### src/rtl/sc_obstacle_spawner.sv
// Obstacle row generator for the road game: emits one road row per game tick,
// placing an obstacle in a pseudo-random lane once the minimum gap has elapsed.
module sc_obstacle_spawner #(
  parameter int OBSTACLE_MINGAP = 3
) (
  input  logic       SC_OBSTACLE_SPAWNER_CLOCK_50,
  input  logic       SC_OBSTACLE_SPAWNER_RESET_InHigh,
  input  logic       SC_OBSTACLE_SPAWNER_enable_InHigh,
  input  logic       SC_OBSTACLE_SPAWNER_tick_InHigh,
  input  logic [3:0] SC_OBSTACLE_SPAWNER_random_InBUS,
  output logic [7:0] SC_OBSTACLE_SPAWNER_row_OutBUS,
  output logic       SC_OBSTACLE_SPAWNER_rowValid_OutHigh,
  output logic       SC_OBSTACLE_SPAWNER_randNext_OutHigh,
  output logic [7:0] SC_OBSTACLE_SPAWNER_spawnCount_OutBUS
);

  localparam logic [3:0] MinGap = 4'(OBSTACLE_MINGAP);

  typedef enum logic [1:0] {IDLE, COUNT, EMIT} stateT;

  stateT      state;
  logic [3:0] gapCnt;
  logic [2:0] lastLane;
  logic [2:0] laneNext;
  logic [3:0] gapReload;

  // Never repeat the previous lane: a collision is bumped to the next lane, wrapping 7 -> 0.
  always_comb begin
    laneNext  = SC_OBSTACLE_SPAWNER_random_InBUS[2:0];
    if (laneNext == lastLane)
      laneNext = lastLane + 3'd1;
    gapReload = MinGap + {2'b00, SC_OBSTACLE_SPAWNER_random_InBUS[3:2]};
  end

  always_ff @(posedge SC_OBSTACLE_SPAWNER_CLOCK_50) begin
    if (SC_OBSTACLE_SPAWNER_RESET_InHigh) begin
      state                                 <= IDLE;
      gapCnt                                <= MinGap;
      lastLane                              <= 3'd0;
      SC_OBSTACLE_SPAWNER_row_OutBUS        <= 8'h00;
      SC_OBSTACLE_SPAWNER_rowValid_OutHigh  <= 1'b0;
      SC_OBSTACLE_SPAWNER_randNext_OutHigh  <= 1'b0;
      SC_OBSTACLE_SPAWNER_spawnCount_OutBUS <= 8'h00;
    end else begin
      SC_OBSTACLE_SPAWNER_rowValid_OutHigh <= 1'b0;
      SC_OBSTACLE_SPAWNER_randNext_OutHigh <= 1'b0;
      case (state)
        IDLE: begin
          if (SC_OBSTACLE_SPAWNER_enable_InHigh) begin
            gapCnt <= MinGap;
            state  <= COUNT;
          end
        end
        COUNT: begin
          if (!SC_OBSTACLE_SPAWNER_enable_InHigh) begin
            state <= IDLE;
          end else if (SC_OBSTACLE_SPAWNER_tick_InHigh) begin
            // Outputs are registered here so they are presented during the EMIT cycle.
            state                                <= EMIT;
            SC_OBSTACLE_SPAWNER_rowValid_OutHigh <= 1'b1;
            if (gapCnt == 4'd0) begin
              SC_OBSTACLE_SPAWNER_row_OutBUS       <= 8'd1 << laneNext;
              SC_OBSTACLE_SPAWNER_randNext_OutHigh <= 1'b1;
              lastLane                             <= laneNext;
              gapCnt                               <= gapReload;
              if (SC_OBSTACLE_SPAWNER_spawnCount_OutBUS != 8'hFF)
                SC_OBSTACLE_SPAWNER_spawnCount_OutBUS <= SC_OBSTACLE_SPAWNER_spawnCount_OutBUS + 8'd1;
            end else begin
              SC_OBSTACLE_SPAWNER_row_OutBUS <= 8'h00;
              gapCnt                         <= gapCnt - 4'd1;
            end
          end
        end
        EMIT: begin
          state <= SC_OBSTACLE_SPAWNER_enable_InHigh ? COUNT : IDLE;
        end
        default: state <= IDLE;
      endcase
    end
  end

endmodule
### config.mk
export PLATFORM = asap7
export DESIGN_NAME = sc_obstacle_spawner
export DESIGN_NICKNAME = d
export VERILOG_FILES = /design/src/rtl/sc_obstacle_spawner.sv
export SDC_FILE = /design/constraint.sdc
export NUM_CORES = 1
export LEC_CHECK = 0
export BUFFER_PORTS_ARGS = -buffer_cell BUFx3_ASAP7_75t_R
export CORE_MARGIN = 0.75
export CORE_UTILIZATION = 50
export CORNER = WC
export CTS_CLUSTER_SIZE = 20
export DETAILED_ROUTE_END_ITERATION = 10
export PLACE_DENSITY = 0.75
export SYNTH_ARGS = -nofsm -noshare
export SYNTH_HDL_FRONTEND = slang
export SYNTH_SLANG_ARGS = --single-unit
### constraint.sdc
# times in ps, capacitances in fF
create_clock -name SC_OBSTACLE_SPAWNER_CLOCK_50 -period 370 [get_ports SC_OBSTACLE_SPAWNER_CLOCK_50]
set_input_delay 37 -clock SC_OBSTACLE_SPAWNER_CLOCK_50 [delete_from_list [all_inputs] [get_ports SC_OBSTACLE_SPAWNER_CLOCK_50]]
set_output_delay 37 -clock SC_OBSTACLE_SPAWNER_CLOCK_50 [all_outputs]
set_load 2 [all_outputs]
After elaboration in Yosys (flattened, before gate mapping)
Cells that the tools add are included.
{"block": "classes", "bitwise_logic": 3, "eq_ne": 8, "n_reduce_logical": 10, "addsub": 4, "mux": 14, "shifts": 1}
{"op": "two-way mux 4 bit", "n": 4}
{"op": "adder 8 x 1 -> 8 bit, second input constant", "n": 1}
{"op": "two-way mux 8 bit", "n": 1}
{"op": "inequality test 8 bit, second input constant", "n": 1}
{"op": "one-hot mux 4 bit (2 select lines)", "n": 1}
{"op": "AND reduction 4 bit", "n": 2}
{"op": "<< shifter 1 x 3 -> 8 bit, first input constant", "n": 1}
{"op": "two-way mux 2 bit", "n": 3}
{"op": "inequality test 2 bit, second input constant", "n": 3}
{"op": "one-hot mux 2 bit (3 select lines)", "n": 1}
{"op": "AND reduction 5 bit", "n": 1}
{"op": "logical NOT 4 bit", "n": 1}
{"op": "OR reduction 4 bit", "n": 1}
{"op": "subtractor 4 x 1 -> 4 bit, second input constant", "n": 1}
{"op": "adder 2 x 2 -> 3 bit, first input constant", "n": 1}
{"op": "adder 3 x 1 -> 3 bit, second input constant", "n": 1}
{"op": "== test 3 bit", "n": 1}
{"op": "two-way mux 1 bit", "n": 3}
{"op": "two-way mux 3 bit", "n": 1}
{"op": "inequality test 3 bit, second input constant", "n": 1}
{"op": "inverter 1 bit", "n": 3}
{"op": "AND reduction 3 bit", "n": 1}
{"op": "OR reduction 3 bit", "n": 1}
{"op": "== test 2 x 1 -> 1 bit, second input constant", "n": 1}
{"op": "4 further kinds", "n": 4}
{"block": "word_totals", "ff_bits": 27, "output_inout_bits": 18, "input_bits": 8, "word_cells": 47}

Logic depth before layout (Yosys ltp)
Gate-level depths: netlist (run 1).
{"block": "logic_depth", "depth_word": 5, "depth_mapped": 7, "mapped_depth_nobuf": 4}

Least setup slack after synthesis (run 1)
OpenSTA, ideal clock, no wires.
{"block": "synth_timing", "path_type": "reg2reg", "startpoint": "register gapCnt[0]", "endpoint": "register SC_OBSTACLE_SPAWNER_row_OutBUS[0]", "setup_time_ps": 28.6, "t_required_ps": 341.4, "arrival_ps": 351.7, "setup_slack_ps": -10.3, "path_stages_with_launch": 6, "period_less_slack_ps": 380.3, "n_path_buf": 1, "path_cell_list": "DFFHQNx1 AND4x2 AND4x1 BUFx6f AND4x2 AO31x2"}
{"block": "synth_between", "elab_chain_len": 2}
{"item": "from (decl)", "line_no": "22", "rtl": "logic [3:0] gapCnt;"}
{"item": "from (signal assigned)", "line_no": "38", "rtl": "gapCnt <= MinGap;"}
{"item": "from (signal assigned)", "line_no": "50", "rtl": "gapCnt <= MinGap;"}
{"item": "from (signal assigned)", "line_no": "65", "rtl": "gapCnt <= gapReload;"}
{"item": "logical NOT 4 bit", "line_no": "61", "rtl": "if (gapCnt == 4'd0) begin"}
{"item": "two-way mux 8 bit", "line_no": "61"}
{"item": "to (signal assigned)", "line_no": "62", "rtl": "SC_OBSTACLE_SPAWNER_row_OutBUS <= 8'd1 << laneNext;"}
{"item": "to (decl)", "line_no": "11", "rtl": "output logic [7:0] SC_OBSTACLE_SPAWNER_row_OutBUS,"}
No other way between the ends.
A chain may end at the register's enable or synchronous reset.

Worst setup path in the final report (run 1)
{"block": "layout_timing", "startpoint": "register gapCnt[1]", "endpoint": "register SC_OBSTACLE_SPAWNER_spawnCount_OutBUS[2]"}
{"block": "layout_between", "elab_chain_len": 2}
{"item": "logical NOT 4 bit", "line_no": "61"}
{"item": "AND reduction 5 bit (no source line)"}
{"item": "to (signal assigned)", "line_no": "67", "rtl": "SC_OBSTACLE_SPAWNER_spawnCount_OutBUS <= SC_OBSTACLE_SPAWNER_spawnCount_OutBUS + 8'd1;"}
{"item": "to (decl)", "line_no": "14", "rtl": "output logic [7:0] SC_OBSTACLE_SPAWNER_spawnCount_OutBUS"}
No other way between the ends.

==> results of run 1 <==
==> flip-flops by register name, summed over array words and instances (netlist names) <==
| name | count |
|---|---|
| SC_OBSTACLE_SPAWNER_randNext_OutHigh | 1 |
| SC_OBSTACLE_SPAWNER_row_OutBUS | 8 |
| gapCnt | 4 |
| SC_OBSTACLE_SPAWNER_spawnCount_OutBUS | 8 |
| lastLane | 3 |
| SC_OBSTACLE_SPAWNER_rowValid_OutHigh | 1 |
| state | 2 |
==> per-stage QoR <==
step	instances	hold WS, ps	setup slack, ps
after floorplan	167	39.86	-10.26
after detailed placement	242	68.80	4.270
after global routing	256	5.417	-0.5173
final	256	8.311	12.96
after global placement	242	68.78	9.144
after CTS	252	1.817	4.701
==> cell families (layout without fill, tap and decap cells) <==
kind of cell | after synthesis | in the layout | synth area share (%)
and+or+nand+nor | 51 | 51 | 22.39
DFF | 27 | 27 | 34.95
buffers and inverters | 44 | 85 | 12.62
AOI/OAI and AO/OA | 40 | 40 | 26.47
xor gates and xnor gates | 5 | 5 | 3.560
==> placed cells by master (no fill, tap or decap) <==
cell type	instances
NOR3x1	2
AOI211x1	2
INVx2	1
AND4x2	4
BUFx6f	1
NAND3x1	1
INVx1	32
AND2x2	2
AO32x1	1
NAND2x1	3
DFFHQNx1	27
NOR2x1	14
OAI21x1	2
BUFx2	24
XOR2x2	3
BUFx3	26
OR4x1	3
OA21x2	3
AND4x1	4
AO31x2	12
BUFx10	1
AOI22x1	2
XNOR2x2	2
OR5x1	3
OR2x2	1
OR3x1	6
AND3x1	5
AND3x2	1
AO21x1	8
AOI21x1	6
AND5x1	2
OA211x2	4
==> layer usage <==
layer	global-route usage (%)	part of all wire, %	vias up	wire, um
M7	0	0	-	0
M6	0	0	0	0
M5	1.749	2.9	0	11
M4	2.276	7.5	14	29
M3	15.41	51	81	196
M2	15.37	38	869	148
M1	-	-	652	-
==> area by class of cell <==
class	instances	area [um2]
tap	48	1.400
clock buffer	4	0.4228
sequential	27	7.873
timing repair buffer	48	3.951
multi-input combinational	96	11.82
fill	214	16.46
inverter	33	1.458
==> how the worst min path moves through the flow <==
stage,to,slack (ps),cells past startpoint
floorplan,state[0],40,1
global placement,state[0],69,2
detailed placement,state[0],69,2
CTS,state[0],2,3
global route,gapCnt[0],5,3
finish,gapCnt[0],8,3
==> worst max-delay path, delay by kind of cell, from the launching register on <==
family | cells | cell delay, ps
buffers and inverters | 1 | 37
AND/OR/NAND/NOR | 3 | 187
flip-flops | 1 | 94
AO/OA/AOI/OAI | 1 | 25
==> report_power, final <==
group	total, uW	internal, uW	switching, uW
clock network	35.5	15.5	20.0
logic	12.0	5.13	6.61
registers	68.2	67.9	0.199
==> what timing repair did <==
item / 4_1_cts / 5_1_grt
resized for setup: 0 / 1
setup buffers: 3 / 2
setup endpoints to repair: 1 / 3
hold endpoints to repair: 3 / 1
hold buffers: 3 / 1
pin swaps: 0 / 1
cloned: 0 / 1
==> results.toml, run 1 <==
[run_status]
status = "finished, final reports clean"

[critical_path]
arrival_ps = 419
crit_fanout = 7
cp_slowest_cell = "DFFHQNx1"
startpoint = "gapCnt[1]"
reg2reg_slack_ps = 13
path_cells = "AND4x2 -> AND4x2 -> BUFx6f -> AND5x1 -> AO21x1"
worstReg2RegEnd = "SC_OBSTACLE_SPAWNER_spawnCount_OutBUS[2]"
critPathMaxStageDelay_ps = 94
cp-end-kind = "flop"
cp_common_cell = "AND4x2"
worstReg2RegStart = "gapCnt[1]"
worstPathRequired_ps = 432
worstRegToRegCells = 5
crit_type = "flop to flop"
endpoint = "SC_OBSTACLE_SPAWNER_spawnCount_OutBUS[2]"
start_kind = "flop"

[die]
fp.dieW_um = 8.212
rows = 24
die_y_um = 8.212
initial_utilization_pct = 51.92
fp.coreArea_um2 = 43.39
io_pins = 26
die-area_um2 = 67.44

[finish]
antenna_cells = 0
fin_area_um2 = 26.93
drive_above_1_share_pct = 40.87
synthToLayoutAreaGrowth_pct = 19.55
final_nets = 217
final_core_util_pct = 62.06

[logic_synthesis]
ys.flop_type = "DFFHQNx1"
synthTopCellsByCount = "INVx1, DFFHQNx1, NOR2x1, AO31x2, AO21x1"
yosysWarnings = 1
synth-seq-cells = 27
async_flop_share_pct = 0
yosysTopAreaCell = "DFFHQNx1"
yosys-top-cells-area = "DFFHQNx1, AO31x2, INVx1"
synthCells = 167
netlist.area_leader.share_pct = 34.95
netlist_area_um2 = 22.53
ys_seq_area_share_pct = 34.95
synth_most_common_cell = "INVx1"
ys_types = 32
syn-num-nets = 175
synth.avg_cell_area_um2 = 0.1349

[detailed_routing]
drcViolationCount = 0
via_count = 1616
wl_per_cell_um = 1.504
viasPerCell = 6.313
final_antenna_net_count = 0
drt_pass1_iterations = 2
drt-initial-drc-count = 24
detail_route.wirelength_um = 385

[sta]
max_freq_mhz = 2801
period_minus_slack_ps = 357.0
tns_ps = 0
slew_headroom_pct = 70.46
slew_viol_final = 0
period_share_pct = 96.50
timing_worst_slew_pin_value_ps = 94.52
finalSetupViolCount = 0
clock_skew_ps = 9.494
final_hold_viol_count = 0

[global_route]
grt.total_usage_pct = 7.225
grt_start_max_net_pins = 16
grt_overflow = 0
grt_pass1_vias = 1519
grt_pass1_wl_um = 634

[placed_design]
io_buffers = 25
gp_congestion = 0.5243
place_area_um2 = 25.75
hpwl_um = 292.3

[power_and_ir_drop]
ir_drop_uv = 1433
leakage_uw = 0.3581
power_uw = 115.6
power_density_nw_per_um2 = 4294

[run]
maxCapViolCount = 0

[clock_network]
cts_tree = "built"
root_buffer = "BUFx2"
insertion_delay_ps = 77
clk_pin_slew_ps = 67
numClockSinks = 27
clockBufferDepth = 2
cts_buffers = 3
h-tree-depth = 1

[worst_hold_path]
worstHoldStart = "SC_OBSTACLE_SPAWNER_random_InBUS[2]"
hp-class = "primary input to flop"
No activity file was read; power rests on OpenSTA's default activity.
==> inputs of run 2 (changes only) <==
- REMOVE_ABC_BUFFERS: unset -> 1
==> results.toml, run 2 (synthesis results as in run 1) <==
[run_status]
status = "finished, final reports clean"

[critical_path]
endpoint = "SC_OBSTACLE_SPAWNER_row_OutBUS[0]"
start_kind = "flop"
arrival_ps = 429
startpoint = "lastLane[2]"
path_cells = "XNOR2x2 -> OR3x1 -> AOI21x1 -> AO31x2"
worstReg2RegEnd = "SC_OBSTACLE_SPAWNER_row_OutBUS[0]"
worstRegToRegCells = 4
cp-end-kind = "flop"
crit_type = "flop to flop"
worstPathRequired_ps = 437
critPathMaxStageDelay_ps = 113
worstReg2RegStart = "lastLane[2]"
crit_fanout = 5
reg2reg_slack_ps = 8
cp_slowest_cell = "DFFHQNx1"

[detailed_routing]
wl_per_cell_um = 1.506
m4_length_um = 21
m3WireLength_um = 197
via_count = 1513
viasPerCell = 6.028
drt-initial-drc-count = 28
drt_pass1_iterations = 2
wl_m2_um = 149
detail_route.wirelength_um = 378
final_antenna_net_count = 0
drcViolationCount = 0

[placed_design]
hpwl_um = 299.1
gp_congestion = 0.5053
io_buffers = 25
place_ws_ps = -6.770
place_area_um2 = 25.69
dp_cells = 242

[finish]
largest_registers = "SC_OBSTACLE_SPAWNER_row_OutBUS (8), SC_OBSTACLE_SPAWNER_spawnCount_OutBUS (8), gapCnt (4)"
drive_above_1_share_pct = 39.41
fin_area_um2 = 26.80
final_nets = 212
antenna_cells = 0
instances_no_fill = 251
final_common_cell = "INVx1"
final_cell_mix = "INVx1, DFFHQNx1, BUFx3"
synthToLayoutAreaGrowth_pct = 18.96

[clock_network]
clk_pin_slew_ps = 78
cts_tree = "built"
numClockSinks = 27
root_buffer = "BUFx2"
clockBufferDepth = 2
cts_buffers = 3
h-tree-depth = 1
insertion_delay_ps = 80

[power_and_ir_drop]
clockPowerShare_pct = 38.1
power_density_nw_per_um2 = 4829
leakage_uw = 0.3526
pwr-share-comb_pct = 9.2
sw_frac_of_total_pct = 21.77
p_switching_uw = 28.17
pwr-share-seq_pct = 52.7
ir_drop_uv = 1656
internal-power_uw = 100.9

[global_route]
grt_pass1_vias = 1498
grt.total_usage_pct = 7.101
grt_overflow = 0
grt_pass1_wl_um = 624
grt_start_max_net_pins = 17

[sta]
hold_slack_ps = 2.815
final_hold_viol_count = 0
setup_ws_ps = 7.954
slew_headroom_pct = 70.00
period_share_pct = 97.85
finalSetupViolCount = 0
slew_viol_final = 0
timing_worst_slew_pin_value_ps = 96.00
clock_skew_ps = 10.56
tns_ps = 0
max_freq_mhz = 2762
period_minus_slack_ps = 362.0

[die]
rows = 24
initial_utilization_pct = 51.92
io_pins = 26
fp.coreArea_um2 = 43.39
die-area_um2 = 67.44
fp.dieW_um = 8.212
die_y_um = 8.212

[worst_hold_path]
hp-class = "primary input to flop"
worstHoldPathCells = 3

[run]
maxCapViolCount = 0
[run 2: changes by cell type in the layout (fill, tap and decap cells not counted), sizes merged]
cell | before | now
BUF | 52 | 47
[run 2: metrics by stage]
stage	utilization (%)	power, uW
final	61.76	129.4
after global routing	61.76	131.9
after CTS	61.46	129.4
after detailed placement	59.21	82.30
after global placement	59.21	82.03
after floorplan	-	78.26
[run 2: power by group through the flow]
stage          logic (uW)  registers (uW)  clock network (uW)
2_1_floorplan        7.10            71.2                   0
3_3_place_gp         11.0            71.0                   0
3_5_place_dp         11.3            71.0                   0
4_1_cts              11.9            68.2                49.3
5_1_grt              12.5            68.3                51.2
6_report             11.9            68.2                49.3
[run 2: worst min-delay path by stage]
stage	start	to	slack [ps]
6_report	SC_OBSTACLE_SPAWNER_random_InBUS[2]	gapCnt[0]	3
5_1_grt	SC_OBSTACLE_SPAWNER_random_InBUS[2]	gapCnt[0]	0.09
4_1_cts	SC_OBSTACLE_SPAWNER_random_InBUS[2]	gapCnt[0]	3
3_5_place_dp	SC_OBSTACLE_SPAWNER_enable_InHigh	state[0]	70
3_3_place_gp	SC_OBSTACLE_SPAWNER_enable_InHigh	state[0]	69
2_1_floorplan	SC_OBSTACLE_SPAWNER_RESET_InHigh	SC_OBSTACLE_SPAWNER_spawnCount_OutBUS[6]	30
[run 2: area by class of cell]
class                      count  area, um2
fill                         222      16.59
multi-input combinational     96      11.82
sequential                    27      7.873
clock buffer                   4     0.6561
tap                           48      1.400
inverter                      33      1.458
timing repair buffer          43      3.587
[run 2: critical path: cells and delay by family (launching register included)]
| family | cells | cell delay [ps] |
|---|---|---|
| and+or+nand+nor | 1 | 55 |
| AOI/OAI and AO/OA | 2 | 103 |
| DFF | 1 | 113 |
| xor gates and xnor gates | 1 | 78 |
[run 2: what timing repair did]
action,CTS,global route
hold endpoints to repair,3,0
gates resized for setup,2,2
pin swaps,0,1
setup buffers,0,1
setup endpoints to repair,3,6
hold buffers,4,0
[run 2: per-layer routing]
layer  global-route usage [%]  vias to the layer above  part of all wire [%]
M7                          0                        -                     0
M6                          0                        0                     0
M5                      2.267                        0                   2.6
M4                      2.153                       12                   5.6
M3                      15.89                       45                    52
M2                      13.87                      814                    39
M1                          -                      642                     -
==> inputs of run 3 (changes only) <==
- RECOVER_POWER: unset -> 50
==> results.toml, run 3 (synthesis results as in run 1) <==
[global_route]
grt.total_usage_pct = 7.101
grt_start_max_net_pins = 17
grt_overflow = 0
grt_pass1_vias = 1498
grt_pass1_wl_um = 624

[power_and_ir_drop]
ir_drop_uv = 1656
power_uw = 129.3
leakage_uw = 0.3394
power_density_nw_per_um2 = 4858

[run_status]
status = "finished, final reports clean"

[detailed_routing]
final_antenna_net_count = 0
drt-initial-drc-count = 29
highest_layer = "M5"
viasPerCell = 6.044
wl_m2_um = 149
detail_route.wirelength_um = 378
m4_length_um = 22
m3WireLength_um = 196
wl_per_cell_um = 1.506
drt_pass1_iterations = 2
via_count = 1517
drcViolationCount = 0

[worst_hold_path]
hp-class = "primary input to flop"
worstHoldStart = "SC_OBSTACLE_SPAWNER_random_InBUS[2]"

[finish]
final_core_util_pct = 61.36
antenna_cells = 0
final_nets = 212
final_cell_mix = "INVx1, BUFx2, DFFHQNx1"
drive_above_1_share_pct = 38.92
synthToLayoutAreaGrowth_pct = 18.19
final_common_cell = "INVx1"
fin_area_um2 = 26.62
largest_registers = "SC_OBSTACLE_SPAWNER_row_OutBUS (8), SC_OBSTACLE_SPAWNER_spawnCount_OutBUS (8), gapCnt (4)"
instances_no_fill = 251

[placed_design]
io_buffers = 25
place_area_um2 = 25.69
gp_congestion = 0.5053
hpwl_um = 299.1
dp_cells = 242

[critical_path]
start_kind = "flop"
cp.buffers_inverters = 0
worstReg2RegStart = "lastLane[2]"
crit_fanout = 5
cp_slowest_cell = "DFFHQNx1"
path_cells = "XNOR2x2 -> OR3x1 -> AOI21x1 -> AO31x2"
critPathMaxStageDelay_ps = 113
arrival_ps = 429
crit_family = "flip-flops"
cp-end-kind = "flop"
worstPathRequired_ps = 437
startpoint = "lastLane[2]"
crit_type = "flop to flop"

[sta]
timing_worst_slew_pin_value_ps = 96.00
max_freq_mhz = 2762
period_share_pct = 97.84
final_hold_viol_count = 0
finalSetupViolCount = 0
clock_skew_ps = 10.49
period_minus_slack_ps = 362.0
slew_headroom_pct = 70.00
slew_viol_final = 0
hold_slack_ps = 2.815

[die]
die-area_um2 = 67.44
fp.dieW_um = 8.212
die_y_um = 8.212
fp.coreArea_um2 = 43.39
rows = 24
initial_utilization_pct = 51.92
io_pins = 26

[clock_network]
cts_tree = "built"
clk_pin_slew_ps = 78
clockBufferDepth = 2
root_buffer = "BUFx2"
h-tree-depth = 1
insertion_delay_ps = 80
numClockSinks = 27
cts_buffers = 3

[run]
maxCapViolCount = 0
-- run 3: worst reg2reg max path, delay by kind of cell (launching register included) --
family	cells	stage delay, ps
AND/OR/NAND/NOR	1	56
AO/OA/AOI/OAI	2	103
flip-flops	1	113
XOR/XNOR	1	78
-- run 3: worst paths after layout --
check / endpoint / slack, ps / cells past startpoint
max reg2reg: SC_OBSTACLE_SPAWNER_row_OutBUS[0] / 8 / 4
min reg2reg: SC_OBSTACLE_SPAWNER_spawnCount_OutBUS[4] / 85 / 1
max: SC_OBSTACLE_SPAWNER_row_OutBUS[0] / 8 / 4
min: gapCnt[0] / 3 / 3
-- run 3: report_power, final --
group | internal, uW | leakage [uW] | total [uW] | switching [uW]
logic | 5.06 | 0.257 | 11.9 | 6.58
registers | 67.9 | 0.0696 | 68.2 | 0.200
clock network | 27.8 | 0.0127 | 49.2 | 21.4
-- run 3: through the flow --
stage	setup TNS [ps]	worst slack, ps
finish	0	7.975
global route	-0.02282	-0.02282
CTS	0	4.181
detailed placement	-8.313	-6.770
global placement	0	4.245
floorplan	-1221	-96.69
-- run 3: metal layers --
layer / vias to the layer above / global-route usage (%)
M1: 642 / -
M2: 816 / 13.87
M3: 47 / 15.89
M4: 12 / 2.153
M5: 0 / 2.267
M6: 0 / 0
M7: - / 0
-- run 3: timing repair --
action                                  in CTS  in global routing
pin swaps                                    0                  1
hold buffers                                 4                  0
setup buffers                                0                  1
gates resized for setup                      2                  2
gates cloned                                 0                  0
hold endpoints to repair                     3                  0
endpoints found under the setup margin       3                  6
-- run 3: cell type report --
type	count	area, um2
clock buffer	4	0.6561
fill	226	16.77
inverter	33	1.443
multi-input combinational	96	11.82
sequential	27	7.873
tap	48	1.400
timing repair buffer	43	3.426
